[src/rtl/alu_pkg.sv]
// Shared execute-stage ALU definitions: operation codes and the add/subtract
// sequencer state encoding.
package alu_pkg;

   localparam logic ALU_ADD = 1'b0;
   localparam logic ALU_SUB = 1'b1;

   typedef enum logic [1:0] {
      ST_IDLE = 2'b00,
      ST_RUN  = 2'b01,
      ST_DONE = 2'b10
   } alu_state_e;

endpackage

[src/rtl/addsub_chk.sv]
// Checker: the sign-based overflow and the carry-based overflow
// (msb_cin ^ cout) must agree on every final chunk.
module addsub_chk (
   input logic clk,
   input logic rst,
   input logic en,
   input logic ovf_sign,
   input logic ovf_carry
);

   a_ovf_agree: assert property (@(posedge clk) disable iff (rst)
      en |-> (ovf_sign == ovf_carry));

endmodule

[src/rtl/addsub_chunk.sv]
// Combinational CHUNK-bit adder slice with carry in/out and the carry into
// its most significant bit.
module addsub_chunk #(
   parameter int CHUNK = 16
) (
   input  logic [CHUNK-1:0] x,
   input  logic [CHUNK-1:0] y,
   input  logic             cin,
   output logic [CHUNK-1:0] s,
   output logic             cout,
   output logic             msb_cin
);

   // Slice sum; the MSB carry-in is recovered from the MSB sum bit.
   always_comb begin
      {cout, s} = {1'b0, x} + {1'b0, y} + {{CHUNK{1'b0}}, cin};
      msb_cin   = x[CHUNK-1] ^ y[CHUNK-1] ^ s[CHUNK-1];
   end

endmodule

[src/rtl/addsub_seq.sv]
// Multi-cycle signed add/subtract unit: CHUNK bits per cycle through a
// registered carry, valid/ready on both sides, Y86 condition-code flags.
module addsub_seq
   import alu_pkg::*;
#(
   parameter int WIDTH = 64,
   parameter int CHUNK = 16
) (
   input  logic             clk,
   input  logic             rst,
   input  logic             in_valid,
   output logic             in_ready,
   input  logic             op,
   input  logic [WIDTH-1:0] a,
   input  logic [WIDTH-1:0] b,
   output logic             out_valid,
   input  logic             out_ready,
   output logic [WIDTH-1:0] out,
   output logic             overflow,
   output logic             carry,
   output logic             zero,
   output logic             sign
);

   localparam int NCHUNK = WIDTH / CHUNK;
   localparam int IDXW   = (NCHUNK > 1) ? $clog2(NCHUNK) : 1;
   localparam logic [IDXW-1:0] LAST_IDX = IDXW'(NCHUNK - 1);

   alu_state_e       state_r;
   alu_state_e       state_nxt_s;
   logic [WIDTH-1:0] a_r;
   logic [WIDTH-1:0] b_r;
   logic [WIDTH-1:0] res_r;
   logic [WIDTH-1:0] res_nxt_s;
   logic [WIDTH-1:0] out_r;
   logic [IDXW-1:0]  idx_r;
   logic             c_r;
   logic             ovf_r;
   logic             carry_r;
   logic             zero_r;
   logic             sign_r;
   logic             out_valid_r;
   logic [CHUNK-1:0] x_s;
   logic [CHUNK-1:0] y_s;
   logic [CHUNK-1:0] sum_s;
   logic             cout_s;
   logic             msb_cin_s;
   logic             accept_s;
   logic             last_s;
   logic             ovf_s;

   assign in_ready = (state_r == ST_IDLE) && !rst;
   assign accept_s = in_valid && in_ready;
   assign last_s   = (state_r == ST_RUN) && (idx_r == LAST_IDX);

   assign x_s = a_r[int'(idx_r) * CHUNK +: CHUNK];
   assign y_s = b_r[int'(idx_r) * CHUNK +: CHUNK];

   addsub_chunk #(.CHUNK(CHUNK)) u_chunk (
      .x       (x_s),
      .y       (y_s),
      .cin     (c_r),
      .s       (sum_s),
      .cout    (cout_s),
      .msb_cin (msb_cin_s)
   );

   // b_r already holds the inverted subtrahend, so this covers add and subtract.
   assign ovf_s = (a_r[WIDTH-1] == b_r[WIDTH-1]) && (sum_s[CHUNK-1] != a_r[WIDTH-1]);

   addsub_chk u_chk (
      .clk       (clk),
      .rst       (rst),
      .en        (last_s),
      .ovf_sign  (ovf_s),
      .ovf_carry (msb_cin_s ^ cout_s)
   );

   // Result with the current chunk merged in; the full value on the last chunk.
   always_comb begin
      res_nxt_s = res_r;
      res_nxt_s[int'(idx_r) * CHUNK +: CHUNK] = sum_s;
   end

   // Next-state logic.
   always_comb begin
      state_nxt_s = state_r;
      case (state_r)
         ST_IDLE: if (accept_s) state_nxt_s = ST_RUN;
                  else          state_nxt_s = ST_IDLE;
         ST_RUN:  if (idx_r == LAST_IDX) state_nxt_s = ST_DONE;
                  else                   state_nxt_s = ST_RUN;
         ST_DONE: if (out_ready) state_nxt_s = ST_IDLE;
                  else           state_nxt_s = ST_DONE;
         default: state_nxt_s = ST_IDLE;
      endcase
   end

   // State register.
   always_ff @(posedge clk or posedge rst) begin
      if (rst) state_r <= ST_IDLE;
      else     state_r <= state_nxt_s;
   end

   // Operand capture, chunk iteration and result/flag registers.
   always_ff @(posedge clk or posedge rst) begin
      if (rst) begin
         a_r         <= {WIDTH{1'b0}};
         b_r         <= {WIDTH{1'b0}};
         res_r       <= {WIDTH{1'b0}};
         out_r       <= {WIDTH{1'b0}};
         idx_r       <= {IDXW{1'b0}};
         c_r         <= 1'b0;
         ovf_r       <= 1'b0;
         carry_r     <= 1'b0;
         zero_r      <= 1'b0;
         sign_r      <= 1'b0;
         out_valid_r <= 1'b0;
      end else begin
         case (state_r)
            ST_IDLE: begin
               if (accept_s) begin
                  a_r   <= a;
                  b_r   <= (op == ALU_SUB) ? ~b : b;
                  c_r   <= (op == ALU_SUB);
                  idx_r <= {IDXW{1'b0}};
               end
            end
            ST_RUN: begin
               res_r <= res_nxt_s;
               c_r   <= cout_s;
               idx_r <= idx_r + IDXW'(1);
               if (last_s) begin
                  out_r       <= res_nxt_s;
                  carry_r     <= cout_s;
                  ovf_r       <= ovf_s;
                  zero_r      <= (res_nxt_s == {WIDTH{1'b0}});
                  sign_r      <= res_nxt_s[WIDTH-1];
                  out_valid_r <= 1'b1;
               end
            end
            ST_DONE: begin
               if (out_ready) out_valid_r <= 1'b0;
            end
            default: begin
               out_valid_r <= 1'b0;
            end
         endcase
      end
   end

   assign out       = out_r;
   assign overflow  = ovf_r;
   assign carry     = carry_r;
   assign zero      = zero_r;
   assign sign      = sign_r;
   assign out_valid = out_valid_r;

endmodule
[config.mk]
export PLATFORM = ihp-sg13g2
export DESIGN_NAME = addsub_seq
export DESIGN_NICKNAME = d
export VERILOG_FILES = /design/src/rtl/alu_pkg.sv /design/src/rtl/addsub_chk.sv /design/src/rtl/addsub_chunk.sv /design/src/rtl/addsub_seq.sv
export SDC_FILE = /design/constraint.sdc
export NUM_CORES = 1
export LEC_CHECK = 0
export BUFFER_PORTS_ARGS = -buffer_cell sg13g2_buf_2
export CELL_PAD_IN_SITES_DETAIL_PLACEMENT = 1
export CELL_PAD_IN_SITES_GLOBAL_PLACEMENT = 1
export CORE_ASPECT_RATIO = 1.4
export CORE_UTILIZATION = 39
export CTS_CLUSTER_DIAMETER = 120
export DETAILED_ROUTE_END_ITERATION = 10
export MAX_ROUTING_LAYER = Metal4
export PLACE_DENSITY_LB_ADDON = 0.1
export SLEW_MARGIN = 30
export SYNTH_ARGS = -nofsm -noshare
export SYNTH_HDL_FRONTEND = slang
export SYNTH_SLANG_ARGS = --single-unit
[constraint.sdc]
create_clock -name clk -period 9.47 [get_ports clk]
set_clock_uncertainty 0.05 [all_clocks]
set_input_delay 0.947 -clock clk [delete_from_list [all_inputs] [get_ports clk]]
set_output_delay 0.947 -clock clk [all_outputs]
set_load 0.05 [all_outputs]
==> out/metrics.cfg, run 1 <==
[critical_path]
cp_slowest_cell = a221oi_1
critPathLaunch = idx_r[1]
end_kind = flip-flop
reg2reg_from = idx_r[1]
worstSetupPathType = reg2reg
cpPeakStageDelay_ps = 370
cp-start-kind = flip-flop
worstPathMaxFanout = 8
worst_path_most_repeated_cell = buf_1
cp.required_ps = 9550
cp.arrival_ps = 3840
crit_chain = buf_1 > buf_1 > buf_1 > mux4_1 > a22oi_1 > a21oi_2 > a21o_1 > a221oi_1 > o21ai_1 > a21oi_2 > xnor2_1 > a21o_1 > nand4_1 > o21ai_1

[clock_network]
cts_buffers = 41
cts_setup_buffers = 0
cts.sinks = 254
cts_resized = 0
clk_latency_ps = 260
cts_hold_buffers = 0
h-tree-depth = 3
clock_path_buffers = 3
cts_root_buf = buf_16
clkTransAtPathRegs_ps = 30
cts_tree = done

[sta]
setup_viol = 0
layout_setup_ws_ps = 5709
worst_pin_slew_ps = 576.8
fanout_violations = 0
rsz0062_at_grt = false
layout_min_cycle_time_ps = 3761
finalHoldViolCount = 0
maxSlewViolCount = 0
max_slew_margin_pct = 77.00
clock.fmax_ghz = 0.2659
setup_tns_ps = 0
fin_crit_sh_pct = 39.71

[placement]
place_ws_ps = 5652
port-buffer-count = 202
postPlaceCellArea_mm2 = 0.02506
dpl.hpwl_um = 40370
routabilityCongestion = 0.6607

[detailed_routing]
vias = 9190
route.detailed.drc = 0
detail-route-antenna-nets = 0
dr.pass1.iters = 4
wl_um = 50040
first_iter_violations = 371
vias_per_cell = 6.481
detail_route.wl_per_cell_um = 35.29

[cells_and_area]
nFillCells = 3706
fin_area_mm2 = 0.02692
multiInputGateArea_mm2 = 0.009743
ff_latch_area_mm2 = 0.01244
final_nets = 1552
final_cell_mix = 254 x dfrbpq_1, 202 x buf_2, 153 x mux2_1
final_common_cell = dfrbpq_1
n_antenna_cell = 0
fin_util_pct = 46.44
drive_above_1_share_pct = 17.56
area_growth_pct = 17.09

[global_route]
antenna_found_initial = 0
grt_first_pass_wirelength_um = 75940
grt_use_total_pct = 11.90
grt_pass1_vias = 10357
grt_max_degree = 9
overflow = 0

[outcome]
status = finished, final reports clean

[synth]
syn_area_mm2 = 0.02299
synth_warnings = 1
ys_seq_area_share_pct = 54.12
synth_fp_nets = 1256
synth.distinct_cells = 34
ys_ff_latch = 254
ys.flop_type = dfrbpq_1
syn_inst = 1123
syn_area_per_cell_um2 = 20.48

[floorplan]
die_y_um = 322.3
start_util_pct = 39.67
ios = 203
core_area_mm2 = 0.05797
die_w_um = 240.2
std_cell_rows = 75
taps = 0
die-area_mm2 = 0.07742

[run]
drv_cap = 0

[min_path]
hold_start = b_r[8]
min_path_type = reg2reg

-- cell usage after synthesis, drive strengths merged (8+ instances only) --
cell type,number,area [µm²]
nand3,14,127.0
a21oi,38,355.6
nor2,71,518.9
a221oi,11,159.7
nand2,123,892.7
nor4,13,163.3
and2,14,127.0
nand2b,12,108.9
inv,28,152.4
dfrbpq,254,12440
o21ai,118,1070
mux2,153,2776
buf,71,655.0
nor3,16,145.2
xnor2,86,1248
mux4,32,1219
a22oi,10,108.5
or3,8,101.6
a21o,20,254.0
-- registers in the layout, indices dropped and copies added (netlist names) --
| register | cells |
|---|---|
| b_r | 64 |
| res_r | 53 |
| zero | 1 |
| state_r | 2 |
| overflow | 1 |
| out | 64 |
| c_r | 1 |
| idx_r | 2 |
| out_valid | 1 |
| carry | 1 |
| a_r | 64 |
-- metrics by stage --
stage / hold WS, ps / std cells
CTS: 231.8 / 1418
finish: 227.3 / 1418
detailed placement: 225.4 / 1376
global route: 242.2 / 1418
floorplan: 212.0 / 1123
global placement: 221.8 / 1376
-- path summary, 6_finish.rpt --
| path | slack (ps) | cells past startpoint | end |
|---|---|---|---|
| setup / recovery | 5710 | 14 | zero |
| setup reg to reg | 5710 | 14 | zero |
| max in group asynchronous | 6950 | 8 | a_r[36] |
| hold / removal | 230 | 2 | b_r[8] |
| hold reg to reg | 230 | 2 | b_r[8] |
| min in group asynchronous | 890 | 2 | res_r[26] |
-- logic make-up after synthesis --
logic type	Yosys count	synth area share, %
buf+inv	99	3.511
compound gates	197	8.473
flops	254	54.12
xor+xnor	91	5.745
simple gates	297	10.78
mux	185	17.38
-- layer usage --
metal,wire length [µm],part of all wire [%],track usage [%]
Metal2,27480,55,21.90
Metal5,0,0,-
Metal4,527,1.1,0
Metal3,22030,44,13.37
-- layout make-up --
type	count	area share, %
clock inverter	1	0.02696
clock buffer	41	6.907
multi-input combinational	770	36.19
sequential	254	46.22
timing repair buffer	324	10.10
inverter	28	0.5661
-- worst max-delay path: cells and delay by family (launching register included) --
family	cells	cell delay, ps
xor gates and xnor gates	1	300
buffers and inverters	3	920
DFF	1	240
muxes	1	340
and+or+nand+nor	1	100
AOI/OAI and AO/OA	8	1660
Power of run 1 is left out: the tool's default activity adds up to more than one toggle a clock period on the data nets, which glitch-free logic cannot reach.
==> run 2, diff against run 1 <==
- clock period: 9.47 -> 3.2 ns (I/O delays scaled with it)
==> out/metrics.cfg, run 2 (synthesis gave the netlist of run 1 again) <==
[min_path]
min_path_type = in2reg
worst_hold_path.num_cells = 2  ; unchanged
hold_start = a[29]
whs_endpoint = a_r[29]

[sta]
finalHoldViolCount = 0  ; unchanged
layout_min_cycle_time_ps = 2925  ; -835.9 ps
rsz0062_at_grt = false
fin_crit_sh_pct = 91.40  ; +52 points
setup_tns_ps = 0  ; unchanged
worst_pin_slew_ps = 467.6  ; -109.2 ps
fanout_violations = 0  ; unchanged
maxSlewViolCount = 0  ; unchanged
layout_setup_ws_ps = 275.3  ; -5434 ps
setup_viol = 0  ; unchanged
max_slew_margin_pct = 81.35  ; +4.4 points
clock.fmax_ghz = 0.3419  ; +29%

[cells_and_area]
fin_area_mm2 = 0.02707  ; +0.54%
n_antenna_cell = 0  ; unchanged
area_growth_pct = 17.72
final_cell_mix = 254 x dfrbpq_1, 211 x buf_2, 153 x mux2_1
nFillCells = 3681  ; -0.67%
multiInputGateArea_mm2 = 0.009743  ; unchanged
ff_latch_area_mm2 = 0.01244  ; unchanged
final_nets = 1565  ; +0.84%
final_common_cell = dfrbpq_1
fin_util_pct = 46.69  ; +0.25 points
drive_above_1_share_pct = 18.24  ; +0.68 points

[clock_network]
cts.sinks = 254  ; unchanged
cts_setup_buffers = 0  ; unchanged
cts_buffers = 41  ; unchanged
h-tree-depth = 3  ; unchanged
cts_resized = 0  ; unchanged
clk_latency_ps = 260  ; about the same
clock_path_buffers = 3  ; unchanged
cts_hold_buffers = 0  ; unchanged
cts_tree = done
cts_root_buf = buf_16
clkTransAtPathRegs_ps = 30  ; about the same

[critical_path]
cp.required_ps = 3280  ; -6270 ps
r2r_end = zero
cp.arrival_ps = 3000  ; -840 ps
worstSetupPathType = reg2reg
reg2reg_from = idx_r[0]
worstPathMaxFanout = 8  ; unchanged
rrSetupSlack_ps = 280  ; -5430 ps
end_kind = flip-flop
ff2ff_path_depth = 13  ; -1
cp-start-kind = flip-flop

[outcome]
status = finished, final reports clean

[detailed_routing]
vias_per_cell = 6.469  ; -0.19%
wl_metal3_um = 22490  ; +2.1%
detail-route-antenna-nets = 0  ; unchanged
dr.pass1.iters = 4  ; unchanged
route.detailed.drc = 0  ; unchanged
vias = 9257  ; +0.73%
first_iter_violations = 388  ; +4.6%
metal4_length_um = 885  ; +68%
detail_route.wl_per_cell_um = 35.15  ; -0.40%
metal2Wirelength_um = 26920  ; -2.0%
wl_um = 50300  ; +0.51%

[floorplan]
start_util_pct = 39.67  ; unchanged
ios = 203  ; unchanged
std_cell_rows = 75  ; unchanged
die_w_um = 240.2  ; unchanged
die_y_um = 322.3  ; unchanged
core_area_mm2 = 0.05797  ; unchanged
die-area_mm2 = 0.07742  ; unchanged
taps = 0  ; unchanged

[global_route]
grt_pass1_vias = 10176  ; -1.7%
antenna_found_initial = 0  ; unchanged
overflow = 0  ; unchanged
grt_first_pass_wirelength_um = 75340  ; -0.79%
grt_use_total_pct = 11.86  ; -0.033 points
grt_max_degree = 9  ; unchanged

[placement]
port-buffer-count = 202  ; unchanged
postPlaceCellArea_mm2 = 0.02520  ; +0.58%
routabilityCongestion = 0.6578  ; -0.44%
dpl.hpwl_um = 41020  ; +1.6%
place_ws_ps = 220.7  ; -5431 ps

[run]
drv_cap = 0  ; unchanged

==> run 2: cell types whose count changed in the layout (fill, tap and decap cells not counted) <==
cell | before | now
buf_1 | 122 | 124
buf_2 | 202 | 211
buf_8 | 0 | 2
inv_1 | 28 | 27
inv_2 | 1 | 2
==> run 2: area by class of cell <==
type / count / area share, %
flip-flops and latches: 254 / 45.97
inverters: 28 / 0.5697
multi-input cells: 770 / 35.99
clock buffers: 41 / 6.870
clock inverters: 1 / 0.02681
repair buffers: 337 / 10.57
==> run 2: through the flow <==
stage | hold WS [ps] | cells
after floorplan | 212.0 | 1123
after global placement | 225.8 | 1389
after detailed placement | 228.1 | 1389
after CTS | 127.6 | 1431
after global routing | 132.4 | 1431
final | 200.3 | 1431
==> run 2: how the worst max path moves through the flow <==
stage | start | endpoint
2_1_floorplan | rst | a_r[0]
3_3_place_gp | idx_r[0] | zero
3_5_place_dp | idx_r[0] | zero
4_1_cts | idx_r[0] | zero
5_1_grt | idx_r[0] | zero
6_report | idx_r[0] | zero
==> run 2: worst max-delay path: stages, from the launching register on <==
cell and delay, ps:
dfrbpq_1 310, buf_1 230, buf_1 260, mux4_1 320, nand2_1 100, inv_1 100
a21o_1 130, a221oi_1 220, o21ai_1 310, a21oi_2 130, xnor2_1 230, a21o_1 180
nand4_1 110, o21ai_1 110
==> run 2: per-layer routing <==
metal | global-route usage (%) | vias up | share of wire (%)
Metal5 | - | - | 0
Metal4 | 0.1133 | 0 | 1.8
Metal1 | - | 4802 | -
Metal3 | 13.56 | 108 | 45
Metal2 | 21.43 | 4347 | 54
Power of run 2 is left out for the same reason.
==> run 3, diff against run 2 <==
- SETUP_SLACK_MARGIN: default -> 0.5
==> out/metrics.cfg, run 3 (synthesis gave the netlist of run 1 again) <==
[global_route]
grt_use_total_pct = 11.92  ; +0.059 points
grt_max_degree = 9  ; unchanged
overflow = 0  ; unchanged
grt_first_pass_wirelength_um = 75770  ; +0.56%
antenna_found_initial = 0  ; unchanged
grt_pass1_vias = 10231  ; +0.54%

[outcome]
status = finished, final reports clean

[cells_and_area]
nFillCells = 3694  ; +0.35%
drive_above_1_share_pct = 18.52  ; +0.28 points
final_common_cell = dfrbpq_1
final_cell_mix = 252 x dfrbpq_1, 210 x buf_2, 159 x buf_1
final_nets = 1603  ; +2.4%
n_antenna_cell = 0  ; unchanged
fin_area_mm2 = 0.02743  ; +1.3%
ff_latch_area_mm2 = 0.01245  ; about the same
area_growth_pct = 19.29
multiInputGateArea_mm2 = 0.009765  ; +0.22%

[floorplan]
core_area_mm2 = 0.05797  ; unchanged
ios = 203  ; unchanged
std_cell_rows = 75  ; unchanged
die-area_mm2 = 0.07742  ; unchanged
start_util_pct = 39.67  ; unchanged
die_w_um = 240.2  ; unchanged
die_y_um = 322.3  ; unchanged
taps = 0  ; unchanged

[critical_path]
crit_chain = buf_8 > buf_1 > buf_8 > buf_1 > mux4_1 > or2_1 > o21ai_1 > o21ai_1 > and2_1 > a221oi_1 > nor2_1 > or4_1 > nor4_2 > nand4_1 > o21ai_1
worst_path_most_repeated_cell = o21ai_1
r2r_end = zero
path_buf_inv = 4  ; +1
end_kind = flip-flop
cp.required_ps = 3280  ; about the same
cp_slowest_cell = mux4_1
worstPathMaxFanout = 8  ; unchanged
ff2ff_path_depth = 15  ; +2
worstSetupPathType = reg2reg
reg2reg_from = idx_r[0]
path_depth = 15  ; +2
cp-start-kind = flip-flop
cp.arrival_ps = 2590  ; -410 ps
cpPeakStageDelay_ps = 280  ; -40 ps
rrSetupSlack_ps = 690  ; +420 ps
cp_top_family = simple AND/OR/NAND/NOR gates

[clock_network]
clock_path_buffers = 3  ; unchanged
clk_latency_ps = 260  ; about the same
clkTransAtPathRegs_ps = 30  ; about the same
cts_hold_buffers = 0  ; unchanged
cts_root_buf = buf_16
cts_buffers = 41  ; unchanged
h-tree-depth = 3  ; unchanged
cts_tree = done
cts.sinks = 254  ; unchanged

[detailed_routing]
vias_per_cell = 6.340  ; -2.0%
route.detailed.drc = 0  ; unchanged
first_iter_violations = 374  ; -3.6%
dr.pass1.iters = 4  ; unchanged
detail-route-antenna-nets = 0  ; unchanged
wl_um = 50610  ; +0.62%
detail_route.wl_per_cell_um = 34.45  ; -2.0%
vias = 9314  ; +0.62%

[placement]
dpl.hpwl_um = 40830  ; -0.48%
routabilityCongestion = 0.6497  ; -1.2%
port-buffer-count = 202  ; unchanged
postPlaceCellArea_mm2 = 0.02520  ; about the same

[sta]
rsz0062_at_grt = false
fin_crit_sh_pct = 78.34  ; -13 points
layout_min_cycle_time_ps = 2507  ; -417.7 ps
clock.fmax_ghz = 0.3989  ; +17%
setup_viol = 0  ; unchanged
fanout_violations = 0  ; unchanged
worst_pin_slew_ps = 545.0  ; +77.48 ps
max_slew_margin_pct = 78.26  ; -3.1 points
setup_tns_ps = 0  ; unchanged
maxSlewViolCount = 0  ; unchanged
finalHoldViolCount = 0  ; unchanged

[min_path]
worst_hold_path.num_cells = 2  ; unchanged
whs_endpoint = a_r[48]
min_path_type = in2reg
hold_start = a[48]

[run]
drv_cap = 0  ; unchanged

-- run 3: worst register-to-register path, stage delays in order (launching register included) --
cell      delay, ps
dfrbpq_2        220
buf_8           110
buf_1           150
buf_8           130
buf_1           130
mux4_1          280
or2_1           150
o21ai_1         110
o21ai_1         170
and2_1          110
a221oi_1        100
nor2_1           80
or4_1           230
nor4_2          100
nand4_1         150
o21ai_1         110
-- run 3: how the worst max path moves through the flow --
stage                     startpoint        to
after floorplan             idx_r[0]      zero
after global placement      idx_r[1]  overflow
after detailed placement    idx_r[1]      zero
after CTS                   idx_r[1]      zero
after global routing        idx_r[1]      zero
final                       idx_r[0]      zero
-- run 3: layout make-up --
class / instances / area share, %
Sequential cell: 254 / 45.38
Multi-Input combinational cell: 770 / 35.60
Timing Repair Buffer: 375 / 11.64
Clock buffer: 41 / 6.780
Inverter: 28 / 0.5755
Clock inverter: 1 / 0.02646
-- run 3: metal layers --
layer / vias up / GRT usage, % / wire length, µm
Metal3: 85 / 13.52 / 22360
Metal5: - / - / 0
Metal2: 4339 / 21.78 / 27170
Metal1: 4890 / - / -
Metal4: 0 / 0 / 1076
-- run 3: stage by stage --
stage          instances  hold WS, ps  worst slack, ps  utilization (%)
3_5_place_dp        1389        227.5            288.0            43.47
4_1_cts             1440        162.8            503.5            46.86
3_3_place_gp        1389        223.3            390.1            43.47
2_1_floorplan       1123        212.0            931.0                -
6_report            1469        204.0            693.0            47.31
5_1_grt             1469        153.3            490.5            47.31
-- run 3: what timing repair did --
item,CTS,global route
setup buffers,9,29
resized for setup,4,11
pin swaps,6,15
endpoints found under the setup margin,7,6
Power of run 3 is left out for the same reason.
